===== config.mk =====
export PLATFORM = ihp-sg13g2
export DESIGN_NAME = mem_lsu_stage
export DESIGN_NICKNAME = d
export VERILOG_FILES = /design/src/rtl/mem_lsu_stage.sv
export SDC_FILE = /design/constraint.sdc
export NUM_CORES = 1
export LEC_CHECK = 0
export BUFFER_PORTS_ARGS = -buffer_cell sg13g2_buf_1
export CORE_MARGIN = 25
export CORE_UTILIZATION = 50
export CTS_BUF_LIST = sg13g2_buf_2
export DETAILED_ROUTE_END_ITERATION = 16
export GPL_ROUTABILITY_DRIVEN = 0
export PLACE_DENSITY = 0.8
export RECOVER_POWER = 100
export SLEW_MARGIN = 20
export SYNTH_ARGS = -nofsm -noshare
export SYNTH_HDL_FRONTEND = slang
export SYNTH_SLANG_ARGS = --single-unit

===== constraint.sdc =====
create_clock -name i_clk -period 3.4 [get_ports i_clk]
set_input_delay 0.34 -clock i_clk [delete_from_list [all_inputs] [get_ports i_clk]]
set_output_delay 0.34 -clock i_clk [all_outputs]
set_load 0.01 [all_outputs]

===== src/rtl/mem_lsu_stage.sv =====
// Memory-stage load/store unit: one bus access at a time via an IDLE/REQ/WAIT handshake, plus branch resolution.
// Optional feature: WIZ_LSU_MISALIGN_TRAP_EN traps misaligned accesses instead of aligning them down.
module mem_lsu_stage #(
   parameter int XLEN    = 32,
   parameter int ADDR_W  = 32,
   parameter int TIMEOUT = 16
) (
   input  logic              i_clk,
   input  logic              i_reset,
   input  logic              i_valid,
   output logic              o_ready,
   input  logic              i_load,
   input  logic              i_store,
   input  logic [1:0]        i_size,
   input  logic              i_unsigned,
   input  logic [ADDR_W-1:0] i_addr,
   input  logic [XLEN-1:0]   i_wdata,
   input  logic              i_branch,
   input  logic              i_jump,
   input  logic [2:0]        i_brCond,
   input  logic              i_cmpEq,
   input  logic              i_cmpLt,
   input  logic              i_cmpLtu,
   output logic              o_PCSrc,
   output logic              o_busReq,
   output logic              o_busWe,
   output logic [ADDR_W-1:0] o_busAddr,
   output logic [XLEN/8-1:0] o_busBe,
   output logic [XLEN-1:0]   o_busWdata,
   input  logic              i_busGnt,
   input  logic              i_busRvalid,
   input  logic [XLEN-1:0]   i_busRdata,
   output logic              o_done,
   output logic [XLEN-1:0]   o_readData,
   output logic              o_misaligned,
   output logic              o_busErr
);

   localparam int NB   = XLEN / 8;
   localparam int OFFW = $clog2(NB);
   localparam int CW   = $clog2(TIMEOUT + 1);

   typedef enum logic [1:0] {
      IDLE = 2'd0,
      REQ  = 2'd1,
      WAIT = 2'd2
   } state_t;

   state_t            state, state_next;
   logic [CW-1:0]     cnt, cnt_next;
   logic              done, done_next;
   logic              bus_err, bus_err_next;
   logic              mis, mis_next;
   logic              bus_req, bus_req_next;
   logic [XLEN-1:0]   read_data, read_data_next;
   logic              latch;

   logic [1:0]        size_eff;
   logic [2:0]        amask;
   logic [7:0]        be_mask;
   logic [ADDR_W-1:0] addr_al;
   logic [OFFW-1:0]   off_new;
   logic              accept;
   logic              mem_op;
   logic              trap;
   logic              br_take;

   logic [1:0]        size_q;
   logic              uns_q;
   logic [OFFW-1:0]   off_q;
   logic              we_q;
   logic [ADDR_W-1:0] bus_addr_q;
   logic [NB-1:0]     bus_be_q;
   logic [XLEN-1:0]   bus_wdata_q;
   logic [XLEN-1:0]   rd_shift;
   logic [63:0]       rd_ext;

   function automatic logic [63:0] extend_load(input logic [63:0] sh, input logic [1:0] size,
                                               input logic uns);
      case (size)
         2'b00:   extend_load = {{56{sh[7]  & ~uns}}, sh[7:0]};
         2'b01:   extend_load = {{48{sh[15] & ~uns}}, sh[15:0]};
         2'b10:   extend_load = {{32{sh[31] & ~uns}}, sh[31:0]};
         2'b11:   extend_load = sh;
         default: extend_load = sh;
      endcase
   endfunction

   // Size decode, alignment and lane placement of the presented operation.
   always_comb begin
      if ((XLEN == 32) && (i_size == 2'b11)) begin
         size_eff = 2'b10;
      end else begin
         size_eff = i_size;
      end
      case (size_eff)
         2'b00:   begin amask = 3'b000; be_mask = 8'h01; end
         2'b01:   begin amask = 3'b001; be_mask = 8'h03; end
         2'b10:   begin amask = 3'b011; be_mask = 8'h0F; end
         2'b11:   begin amask = 3'b111; be_mask = 8'hFF; end
         default: begin amask = 3'b000; be_mask = 8'h01; end
      endcase
      addr_al = {i_addr[ADDR_W-1:3], i_addr[2:0] & ~amask};
      off_new = addr_al[OFFW-1:0];
   end

`ifdef WIZ_LSU_MISALIGN_TRAP_EN
   assign trap = |(i_addr[2:0] & amask);
`else
   assign trap = 1'b0;
`endif

   assign accept  = i_valid & (state == IDLE);
   assign mem_op  = i_load ^ i_store;
   assign o_ready = (state == IDLE);

   // Branch condition select on RISC-V funct3; 010/011 never take.
   always_comb begin
      case (i_brCond)
         3'b000:  br_take = i_cmpEq;
         3'b001:  br_take = ~i_cmpEq;
         3'b100:  br_take = i_cmpLt;
         3'b101:  br_take = ~i_cmpLt;
         3'b110:  br_take = i_cmpLtu;
         3'b111:  br_take = ~i_cmpLtu;
         default: br_take = 1'b0;
      endcase
   end

   assign o_PCSrc = accept & (i_jump | (i_branch & br_take));

   assign rd_shift = i_busRdata >> {off_q, 3'b000};
   assign rd_ext   = extend_load(64'(rd_shift), size_q, uns_q);

   // Next-state and registered-output decode for the bus handshake.
   always_comb begin
      state_next     = state;
      cnt_next       = cnt;
      done_next      = 1'b0;
      bus_err_next   = 1'b0;
      mis_next       = 1'b0;
      bus_req_next   = bus_req;
      read_data_next = read_data;
      latch          = 1'b0;
      case (state)
         IDLE: begin
            if (accept && mem_op && trap) begin
               done_next = 1'b1;
               mis_next  = 1'b1;
            end else if (accept && mem_op) begin
               latch        = 1'b1;
               bus_req_next = 1'b1;
               state_next   = REQ;
            end else if (accept) begin
               done_next = 1'b1;
            end else begin
               bus_req_next = 1'b0;
            end
         end
         REQ: begin
            if (i_busGnt && we_q) begin
               bus_req_next = 1'b0;
               done_next    = 1'b1;
               state_next   = IDLE;
            end else if (i_busGnt) begin
               bus_req_next = 1'b0;
               cnt_next     = {CW{1'b0}};
               state_next   = WAIT;
            end else begin
               bus_req_next = 1'b1;
            end
         end
         WAIT: begin
            if (i_busRvalid) begin
               read_data_next = XLEN'(rd_ext);
               done_next      = 1'b1;
               state_next     = IDLE;
            end else if (cnt == CW'(TIMEOUT - 1)) begin
               bus_err_next = 1'b1;
               done_next    = 1'b1;
               state_next   = IDLE;
            end else begin
               cnt_next = cnt + CW'(1);
            end
         end
         default: begin
            bus_req_next = 1'b0;
            state_next   = IDLE;
         end
      endcase
   end

   // Control state and pulse outputs.
   always_ff @(posedge i_clk or posedge i_reset) begin
      if (i_reset) begin
         state     <= IDLE;
         cnt       <= {CW{1'b0}};
         done      <= 1'b0;
         bus_err   <= 1'b0;
         mis       <= 1'b0;
         bus_req   <= 1'b0;
         read_data <= {XLEN{1'b0}};
      end else begin
         state     <= state_next;
         cnt       <= cnt_next;
         done      <= done_next;
         bus_err   <= bus_err_next;
         mis       <= mis_next;
         bus_req   <= bus_req_next;
         read_data <= read_data_next;
      end
   end

   // Request fields captured at accept and held stable until the grant.
   always_ff @(posedge i_clk or posedge i_reset) begin
      if (i_reset) begin
         size_q      <= 2'b00;
         uns_q       <= 1'b0;
         off_q       <= {OFFW{1'b0}};
         we_q        <= 1'b0;
         bus_addr_q  <= {ADDR_W{1'b0}};
         bus_be_q    <= {NB{1'b0}};
         bus_wdata_q <= {XLEN{1'b0}};
      end else if (latch) begin
         size_q      <= size_eff;
         uns_q       <= i_unsigned;
         off_q       <= off_new;
         we_q        <= i_store;
         bus_addr_q  <= {addr_al[ADDR_W-1:OFFW], {OFFW{1'b0}}};
         bus_be_q    <= NB'(be_mask) << off_new;
         bus_wdata_q <= i_wdata << {off_new, 3'b000};
      end else begin
         size_q      <= size_q;
         uns_q       <= uns_q;
         off_q       <= off_q;
         we_q        <= we_q;
         bus_addr_q  <= bus_addr_q;
         bus_be_q    <= bus_be_q;
         bus_wdata_q <= bus_wdata_q;
      end
   end

   assign o_busReq     = bus_req;
   assign o_busWe      = we_q & bus_req;
   assign o_busAddr    = bus_addr_q;
   assign o_busBe      = bus_be_q;
   assign o_busWdata   = bus_wdata_q;
   assign o_done       = done;
   assign o_readData   = read_data;
   assign o_misaligned = mis;
   assign o_busErr     = bus_err;

endmodule


==> impl_metrics.json, run 1 <==
{
  "cts_inserted_buffers": 49,
  "synthesis.instances": 522,
  "die_height_um": 193.4,
  "die_width_um": 193.4,
  "port_buffers": 217,
  "drt-wirelength-per-cell_um": 32.05,
  "max_slew_margin_pct": 81.89,
  "grt.total_usage_pct": 9.186,
  "via_count_of_the_first_global_routing_pass": 5191,
  "starting_density_pct": 51.55,
  "clock_skew_ns": 0.03026,
  "critical-path-slowest-cell": "sg13g2_dfrbpq_1",
  "tritoncts": "built",
  "p_int_mw": 3.146,
  "worstPathMaxFanout": 8,
  "postSynthRegisterBits": 114,
  "combinationalPowerShare_pct": 22.8,
  "fill_cells": 1006,
  "cts_buffer_depth": 3,
  "highest_clock_rate_mhz": 617.1,
  "final_hold_viol_count": 0,
  "synthTopCellsByArea": "sg13g2_dfrbpq_1, sg13g2_mux2_1, sg13g2_a22oi_1",
  "hold_start": "i_addr[2]",
  "detailedRoute.firstIterationViolations": 318,
  "grt_antenna_before_repair": 0,
  "detail_route.first_pass.iterations": 4,
  "critical-path-max-stage-delay_ns": 0.19,
  "synth_top_cells_by_count": "sg13g2_dfrbpq_1, sg13g2_mux2_1, sg13g2_nand2_1",
  "worst_ep_arrival_ns": 1.28,
  "start_kind": "flip-flop",
  "final.period_utilization_pct": 47.66,
  "synthMostInstantiatedCell": "sg13g2_dfrbpq_1",
  "fin_tns_setup_ns": 0,
  "leakagePower_nw": 548.0,
  "drive_gt1_share_pct": 6.341,
  "drcViolationCount": 0,
  "num_io_pins": 221,
  "worst_slew_pin_slew_ns": 0.4540,
  "net_switching_power_mw": 1.059,
  "post_cts_resize_count": 0,
  "rsz0062_at_grt": "false",
  "diodes": 0,
  "areaGrowthSynthToFinish_pct": 19.84,
  "multiInputGateArea_um2": 4059,
  "grt_overflow": 0,
  "tapcell.inserted": 0,
  "total_power_mw": 4.206,
  "synth_top_area_cell": "sg13g2_dfrbpq_1",
  "post_cts_hold_buffer_count": 0,
  "report.final.slew_viol_count": 0,
  "seqCellArea_um2": 5585,
  "ys.flop_type": "sg13g2_dfrbpq_1",
  "violated_checks": "max-fanout violations",
  "vdd_ir_drop_max_mv": 3.294,
  "post_cts.repair.setup_buffers": 0,
  "clk-insertion-delay-late_ns": 0.43,
  "critPathKind": "flip-flop to output pin",
  "cp_cell_sequence": "buf_1 -> nand2b_1 -> nor2_1 -> o21ai_1 -> nor2_1 -> buf_1",
  "dp.final_hpwl_mm": 21.63,
  "drt-vias-per-instance": 5.996,
  "fanout_violations": 1,
  "classification_of_the_worst_slack_hold_path": "input pin to flip-flop",
  "global_route_wire_length_before_repair_mm": 38.00,
  "drt_wl_total_mm": 26.28,
  "run_status": "finished, violations left",
  "grt_start_max_net_pins": 17,
  "clock_tree.root_cell": "sg13g2_buf_2",
  "power.sequential.fraction_pct": 61.3,
  "critical_path.startpoint": "state[1]",
  "cap_violations": 0,
  "synthesis.area_um2": 10280,
  "antenna_violating_nets_post_route": 0,
  "power_per_cell_area_nw_per_um2": 341.4,
  "r2r_start": "state[0]",
  "std_cell_rows": 37,
  "fp.dieArea_um2": 37390,
  "timing.critical_path.required_ns": 3.06,
  "synth_top_area_share_pct": 54.34,
  "ys_types": 35,
  "clkSlewWorstSetupHoldPaths_ns": 0.05,
  "core_region_area_um2": 19940,
  "pwr-share-clk_pct": 15.8,
  "synth-seq-area-share_pct": 54.34,
  "h-tree-depth": 5,
  "clock_sink_count": 114,
  "vias": 4917,
  "yosys_warnings": 1,
  "synthesis.area_per_instance_um2": 19.69,
  "period_minus_slack_ns": 1.621,
  "power.share.switching_pct": 25.18,
  "layout.nets": 922,
  "finalSetupViolations": 0,
  "critical_path.endpoint_type": "output pin"
}
[power groups by stage]
| stage | registers, mW | logic (mW) | clock network (mW) |
|---|---|---|---|
| after floorplan | 2.66 | 0.484 | 0 |
| after global placement | 2.59 | 0.947 | 0 |
| after detailed placement | 2.61 | 0.968 | 0 |
| after CTS | 2.58 | 0.974 | 0.669 |
| after global routing | 2.61 | 1.05 | 0.740 |
| final | 2.58 | 0.960 | 0.666 |
[cell families (layout without fill, tap and decap cells)]
kind of cell           Yosys count  in the layout  synth area share [%]
other                            1              3               0.07062
XOR/XNOR                         3              3                0.4237
AO/OA/AOI/OAI                   98             98                 9.697
multiplexers                   100            100                 17.85
flip-flops                     114            114                 54.34
AND/OR/NAND/NOR                138            138                 11.62
buffers and inverters           68            364                 6.003
[registers in the layout (all words and copies together) (netlist names)]
| register | flops |
|---|---|
| o_busErr | 1 |
| cnt | 5 |
| uns_q | 1 |
| we_q | 1 |
| o_done | 1 |
| off_q | 2 |
| state | 2 |
| o_busAddr | 30 |
| o_readData | 32 |
| o_busBe | 4 |
| o_busWdata | 32 |
| o_busReq | 1 |
| size_q | 2 |
[critical path, delay by kind of cell, from the launching register on]
kind	cells	cell delay [ns]
simple gates	3	0.35
flops	1	0.19
buf+inv	2	0.25
compound gates	1	0.07
[layout by cell type, fill, tap and decap left out, types with 2 or more instances in the layout]
cell	n
sg13g2_tielo	3
sg13g2_a22oi_1	36
sg13g2_a21o_1	9
sg13g2_nand3b_1	3
sg13g2_or2_1	10
sg13g2_or3_1	2
sg13g2_o21ai_1	40
sg13g2_nand2b_1	6
sg13g2_xor2_1	3
sg13g2_nand3_1	18
sg13g2_nor2_1	12
sg13g2_dfrbpq_1	114
sg13g2_buf_2	49
sg13g2_a21oi_1	11
sg13g2_buf_1	271
sg13g2_inv_1	43
sg13g2_nor3_1	6
sg13g2_nor2b_1	7
sg13g2_mux2_1	99
sg13g2_nand2_1	50
sg13g2_and2_1	19
[cell type report]
| cell class | count | area share, % |
|---|---|---|
| Clock buffer | 49 | 3.609 |
| Clock inverter | 14 | 0.6186 |
| Inverter | 30 | 1.340 |
| Multi-Input combinational cell | 339 | 32.95 |
| Sequential cell | 114 | 45.34 |
| Tie cell | 3 | 0.1768 |
| Timing Repair Buffer | 271 | 15.97 |
[metrics by stage]
step	setup WS [ns]	util, %	instance area (um^2)	cells	hold slack, ns
global route	1.636	61.78	12320	820	0.04897
CTS	1.763	61.83	12330	820	0.09992
detailed placement	1.546	59.22	11810	757	0.2756
finish	1.779	61.78	12320	820	0.1081
global placement	1.622	59.22	11810	757	0.2694
floorplan	0.8968	-	10290	524	0.2600
[path summary, 6_finish.rpt]
| path | endpoint | slack, ns | cells past startpoint |
|---|---|---|---|
| max in group asynchronous | o_busBe[0] | 2.41 | 5 |
| worst min register to register | o_busWdata[2] | 0.29 | 2 |
| worst max register to register | o_busAddr[3] | 1.86 | 8 |
| worst min-delay path | o_busAddr[2] | 0.11 | 2 |
| worst max-delay path | o_PCSrc | 1.78 | 6 |
| min in group asynchronous | o_busAddr[12] | 0.18 | 2 |
[metal layers]
| metal | global-route usage [%] | vias to the layer above | wire length, um |
|---|---|---|---|
| Metal3 | 15.16 | 132 | 12150 |
| Metal2 | 22.33 | 2300 | 13520 |
| Metal1 | - | 2483 | - |
| Metal4 | 0 | 2 | 599 |
| Metal5 | 0 | - | 4 |
(Power assumes the default switching activity.)
==> inputs of run 2 (changes only) <==
--- a/config.mk
+++ b/config.mk
@@ -5,6 +5,7 @@
 export SDC_FILE = /design/constraint.sdc
 export NUM_CORES = 1
 export LEC_CHECK = 0
+export ABC_AREA = 1
 export BUFFER_PORTS_ARGS = -buffer_cell sg13g2_buf_1
 export CORE_MARGIN = 25
 export CORE_UTILIZATION = 50
==> constraint.sdc (replaced) <==
create_clock -name i_clk -period 1.65 [get_ports i_clk]
set_input_delay 0.165 -clock i_clk [delete_from_list [all_inputs] [get_ports i_clk]]
set_output_delay 0.165 -clock i_clk [all_outputs]
set_load 0.01 [all_outputs]
==> run 2 against run 1 <==
The flow still finishes with violations (max-fanout violations). Routed wire length grew 4.5%. Sequential cell count unchanged. Total power increased to 2.5 times the previous value. Area after synthesis increased by 2.6%. Critical path depth rose by 1. Sequential power is 130% higher. Critical path type is now flip-flop to flip-flop.
==> impl_metrics.json, run 2 <==
{
  "commonest_cells_after_routing_fill_and_taps_aside": "sg13g2_buf_1, sg13g2_nand2_1, sg13g2_dfrbpq_1",
  "synthMostInstantiatedCell": "sg13g2_nand2_1",
  "detail_route.first_pass.iterations": 4,
  "std_cell_rows": 38,
  "period_minus_slack_ns": 1.387,
  "port_buffers": 217,
  "highest_clock_rate_mhz": 720.8,
  "critical_path.endpoint_type": "flip-flop",
  "layout.nets": 1130,
  "detailedRoute.firstIterationViolations": 249,
  "yosys_warnings": 1,
  "grt.total_usage_pct": 9.335,
  "top_layer": "Metal4",
  "clock_tree.root_cell": "sg13g2_buf_2",
  "worst_slew_pin_slew_ns": 0.3760,
  "ys_types": 28,
  "cap_violations": 0,
  "synthesis.instances": 666,
  "postSynthRegisterBits": 114,
  "final_hold_viol_count": 0,
  "synthesis.area_um2": 10550,
  "timing.critical_path.required_ns": 1.92,
  "total_power_mw": 10.53,
  "final.period_utilization_pct": 84.09,
  "drt-wirelength-per-cell_um": 26.70,
  "r2r_start": "state[1]",
  "grt_overflow": 0,
  "h-tree-depth": 5,
  "worst_ep_arrival_ns": 1.65,
  "routed-wl-metal3_mm": 12.44,
  "finalSetupViolations": 0,
  "drive_gt1_share_pct": 6.615,
  "start_kind": "flip-flop",
  "synth_top_cells_by_count": "sg13g2_nand2_1, sg13g2_dfrbpq_1, sg13g2_o21ai_1",
  "drcViolationCount": 0,
  "grt_antenna_before_repair": 0,
  "grt_start_max_net_pins": 17,
  "drt_wl_total_mm": 27.45,
  "finish.utilization_pct": 64.40,
  "cts_buffer_depth": 3,
  "synthTopCellsByArea": "sg13g2_dfrbpq_1, sg13g2_nand2_1, sg13g2_o21ai_1",
  "vdd_ir_drop_max_mv": 11.88,
  "classification_of_the_worst_slack_hold_path": "input pin to flip-flop",
  "antenna_violating_nets_post_route": 0,
  "dr_wl_metal4_um": 448,
  "synth_top_area_cell": "sg13g2_dfrbpq_1",
  "starting_density_pct": 50.82,
  "placedInstanceArea_um2": 12210,
  "die_height_um": 195.2,
  "report.final.slew_viol_count": 0,
  "cts_inserted_buffers": 49,
  "final-instance-count-excl-fill": 1028,
  "ys.flop_type": "sg13g2_dfrbpq_1",
  "fin_tns_setup_ns": 0,
  "tritoncts": "built",
  "clock_skew_ns": 0.01578,
  "vias": 5661,
  "power_per_cell_area_nw_per_um2": 787.8,
  "num_io_pins": 221,
  "synth-seq-area-share_pct": 52.95,
  "clkSlewWorstSetupHoldPaths_ns": 0.05,
  "drt-vias-per-instance": 5.507,
  "synthesis.area_per_instance_um2": 15.84,
  "max_slew_margin_pct": 85.00,
  "leakagePower_nw": 537.4,
  "fanout_violations": 1,
  "clock_sink_count": 114,
  "numPlacedInstances": 922,
  "layout_commonest_cell": "sg13g2_buf_1",
  "tapcell.inserted": 0,
  "fp.dieArea_um2": 38120,
  "critPathKind": "flip-flop to flip-flop",
  "run_status": "finished, violations left",
  "hold_start": "i_wdata[30]",
  "areaGrowthSynthToFinish_pct": 26.72,
  "critical_path.startpoint": "state[1]",
  "die_width_um": 195.2,
  "diodes": 0,
  "clk-insertion-delay-late_ns": 0.39,
  "rsz0062_at_grt": "false",
  "global_route_wire_length_before_repair_mm": 40.94,
  "core_region_area_um2": 20750,
  "violated_checks": "max-fanout violations",
  "post_cts_resize_count": 0,
  "via_count_of_the_first_global_routing_pass": 5869,
  "dp.final_hpwl_mm": 21.40,
  "post_cts.repair.setup_buffers": 0,
  "postLayoutCellArea_um2": 13360,
  "wirelength_metal2_mm": 14.56,
  "synth_top_area_share_pct": 52.95,
  "post_cts_hold_buffer_count": 40,
  "worstPathMaxFanout": 8
}
==> run 2: critical path: stages, from the launching register on <==
cell and delay [ns]:
sg13g2_dfrbpq_1 0.22, sg13g2_nor2_1 0.07, sg13g2_and2_1 0.10, sg13g2_nand2_2 0.07, sg13g2_buf_1 0.15, sg13g2_buf_1 0.19, sg13g2_buf_1 0.24, sg13g2_mux2_1 0.21
==> run 2: stage by stage <==
stage | worst slack, ns | hold slack (ns)
after floorplan | 0.2781 | 0.2209
after global placement | 0.3988 | 0.2765
after detailed placement | 0.3442 | 0.2835
after CTS | 0.3382 | 0.0001742
after global routing | 0.1534 | 0.002461
final | 0.2626 | 0.03061
==> run 2: cell families after synthesis <==
kind of cell,Yosys count,synth area share [%]
buffers and inverters,97,7.999
AO/OA/AOI/OAI,136,11.77
AND/OR/NAND/NOR,284,21.40
other,1,0.06881
multiplexers,33,5.677
flip-flops,114,52.95
XOR/XNOR,1,0.1376
==> run 2: layer usage <==
| layer | up-vias | track usage [%] |
|---|---|---|
| Metal2 | 2619 | 22.95 |
| Metal5 | - | 0 |
| Metal3 | 99 | 15.20 |
| Metal4 | 0 | 0 |
| Metal1 | 2943 | - |
==> run 2: area by class of cell <==
class	count	area (um^2)
inverter	62	370.1
fill	1076	7388
sequential	114	5585
clock buffer	49	444.5
timing repair buffer	332	2800
clock inverter	14	76.20
multi-input combinational	454	4068
tie	3	21.77
==> run 2: worst paths after layout <==
path | slack (ns) | end | cells past startpoint
min in group asynchronous | 0.23 | size_q[0] | 3
max in group asynchronous | 0.90 | o_busWdata[30] | 5
worst min-delay path | 0.03 | o_busWdata[30] | 5
worst max register to register | 0.26 | o_busAddr[8] | 7
worst max-delay path | 0.26 | o_busAddr[8] | 7
worst min register to register | 0.29 | o_busWdata[1] | 2
==> run 2: report_power, final <==
| group | internal [mW] | switching, mW | total (mW) |
|---|---|---|---|
| Combinational | 1.28 | 1.92 | 3.20 |
| Sequential | 5.49 | 0.470 | 5.96 |
| Clock | 0.606 | 0.759 | 1.37 |
| Total | 7.38 | 3.15 | 10.5 |
==> inputs of run 3 (changes only) <==
--- a/config.mk
+++ b/config.mk
@@ -8,11 +8,11 @@
 export ABC_AREA = 1
 export BUFFER_PORTS_ARGS = -buffer_cell sg13g2_buf_1
 export CORE_MARGIN = 25
-export CORE_UTILIZATION = 50
+export CORE_UTILIZATION = 47
 export CTS_BUF_LIST = sg13g2_buf_2
 export DETAILED_ROUTE_END_ITERATION = 16
 export GPL_ROUTABILITY_DRIVEN = 0
-export PLACE_DENSITY = 0.8
+export PLACE_DENSITY = 0.79
 export RECOVER_POWER = 100
 export SLEW_MARGIN = 20
 export SYNTH_ARGS = -nofsm -noshare
==> constraint.sdc (replaced) <==
create_clock -name i_clk -period 1.1 [get_ports i_clk]
set_input_delay 0.11 -clock i_clk [delete_from_list [all_inputs] [get_ports i_clk]]
set_output_delay 0.11 -clock i_clk [all_outputs]
set_load 0.01 [all_outputs]
==> run 3 against run 2 <==
The flow still finishes with violations (max-fanout violations). Design area is 8.3% higher. Die area grew 4.7%. Worst hold slack improved by 0.0084 ns. Critical path depth up 2. Clock power rose by 50%. Sequential power increased by 50%.
==> impl_metrics.json, run 3 (same netlist as run 2, synthesis figures left out) <==
{
  "start_kind": "flip-flop",
  "worstPathMaxFanout": 7,
  "drt-vias-per-instance": 5.558,
  "cts_buffer_depth": 3,
  "grt_overflow": 0,
  "p_int_mw": 11.44,
  "clock_sink_count": 114,
  "critical_path.endpoint_type": "flip-flop",
  "leakagePower_nw": 566.7,
  "commonest_cells_after_routing_fill_and_taps_aside": "sg13g2_buf_1, sg13g2_nand2_1, sg13g2_dfrbpq_1",
  "dp.final_hpwl_mm": 21.95,
  "layout_commonest_cell": "sg13g2_buf_1",
  "cts_inserted_buffers": 49,
  "power.sequential.fraction_pct": 54.8,
  "grt_start_max_net_pins": 17,
  "timing.critical_path.required_ns": 1.37,
  "detail_route.first_pass.iterations": 5,
  "postLayoutCellArea_um2": 14480,
  "num_io_pins": 221,
  "grt.total_usage_pct": 9.790,
  "tapcell.inserted": 0,
  "classification_of_the_worst_slack_hold_path": "input pin to flip-flop",
  "power.share.switching_pct": 29.92,
  "areaGrowthSynthToFinish_pct": 37.24,
  "rsz0062_at_grt": "true",
  "clock_skew_ns": 0.01625,
  "fp.dieArea_um2": 39920,
  "h-tree-depth": 5,
  "grt_antenna_before_repair": 0,
  "finalHoldWorstSlack_ns": 0.03904,
  "tritoncts": "built",
  "core_region_area_um2": 22010,
  "clk-insertion-delay-late_ns": 0.41,
  "die_width_um": 199.8,
  "final_hold_viol_count": 0,
  "highest_clock_rate_mhz": 920.3,
  "net_switching_power_mw": 4.885,
  "detailedRoute.firstIterationViolations": 402,
  "period_minus_slack_ns": 1.087,
  "vdd_ir_drop_max_mv": 12.28,
  "drcViolationCount": 0,
  "worst_ep_arrival_ns": 1.36,
  "antenna_violating_nets_post_route": 0,
  "run_status": "finished, violations left",
  "diodes": 0,
  "vias": 6069,
  "worst_slew_pin_slew_ns": 0.2552,
  "final.period_utilization_pct": 98.78,
  "finalSetupViolations": 0,
  "die_height_um": 199.8,
  "drt-wirelength-per-cell_um": 27.76,
  "pwr-share-clk_pct": 12.5,
  "layout.nets": 1194,
  "clock_tree.root_cell": "sg13g2_buf_2",
  "clkSlewWorstSetupHoldPaths_ns": 0.05,
  "port_buffers": 217,
  "critPathKind": "flip-flop to flip-flop",
  "global_route_wire_length_before_repair_mm": 43.58,
  "placedInstanceArea_um2": 12430,
  "hold_depth": 5,
  "via_count_of_the_first_global_routing_pass": 6025,
  "std_cell_rows": 39,
  "finish.utilization_pct": 65.78,
  "drive_gt1_share_pct": 11.63,
  "total_power_mw": 16.33,
  "combinationalPowerShare_pct": 32.7,
  "max_slew_margin_pct": 89.82,
  "power_per_cell_area_nw_per_um2": 1128,
  "fanout_violations": 1,
  "worstRegToRegCells": 9,
  "starting_density_pct": 47.93,
  "drt_wl_total_mm": 30.31,
  "cap_violations": 0,
  "violated_checks": "max-fanout violations",
  "report.final.slew_viol_count": 0
}
run 3: layout make-up:
cell class	count	area (um^2)
tie cells	3	21.77
fillers	1116	7532
clock inverters	14	76.20
clock buffers	49	444.5
flip-flops and latches	114	5588
inverters	62	386.5
multi-input cells	454	4135
repair buffers	396	3823
run 3: power groups by stage:
stage	combinational (mW)	clock, mW	sequential (mW)
4_1_cts	5.13	2.05	8.93
5_1_grt	5.89	2.28	9.07
2_1_floorplan	2.61	0	9.22
3_5_place_dp	4.94	0	8.99
3_3_place_gp	4.82	0	8.97
6_report	5.33	2.05	8.95
run 3: through the flow:
step	setup slack, ns	setup TNS, ns	std cells
detailed placement	-0.01756	-0.1135	936
CTS	0.001384	0	1072
global route	-0.07422	-1.468	1092
finish	0.01346	0	1092
floorplan	0.1671	0	668
global placement	0.03520	0	936
run 3: routing by layer:
| layer | wire length, um | GRT usage (%) | part of all wire [%] | vias to the layer above |
|---|---|---|---|---|
| Metal5 | 2 | 0 | 0.0066 | - |
| Metal4 | 1431 | 0.4480 | 4.7 | 2 |
| Metal3 | 13090 | 15.33 | 43 | 221 |
| Metal2 | 15790 | 24.42 | 52 | 2767 |
| Metal1 | - | - | - | 3079 |
run 3: worst max-delay path: stages, from the launching register on:
cell and delay, ns:
sg13g2_dfrbpq_2 0.20, sg13g2_buf_1 0.09, sg13g2_inv_4 0.03, sg13g2_nor2_1 0.10
sg13g2_nand2_2 0.13, sg13g2_inv_2 0.07, sg13g2_buf_4 0.12, sg13g2_buf_4 0.11
sg13g2_nor2_1 0.04, sg13g2_nor2_1 0.06
run 3: final timing paths:
path                                   to     startpoint  slack, ns
max                        o_readData[31]       state[1]       0.01
min                        o_busWdata[29]    i_wdata[13]       0.04
max reg2reg                o_readData[31]       state[1]       0.01
min reg2reg                 o_readData[2]  o_readData[2]       0.29
max in group asynchronous   o_busAddr[24]        i_reset       0.09
min in group asynchronous  o_readData[29]        i_reset       0.47
run 3: timing repair:
item	in CTS	in global routing
gates resized for setup	4	32
hold buffers	70	8
endpoints found under the hold margin	69	9
pin swaps	2	6
endpoints found under the setup margin	21	76
setup buffers	3	12
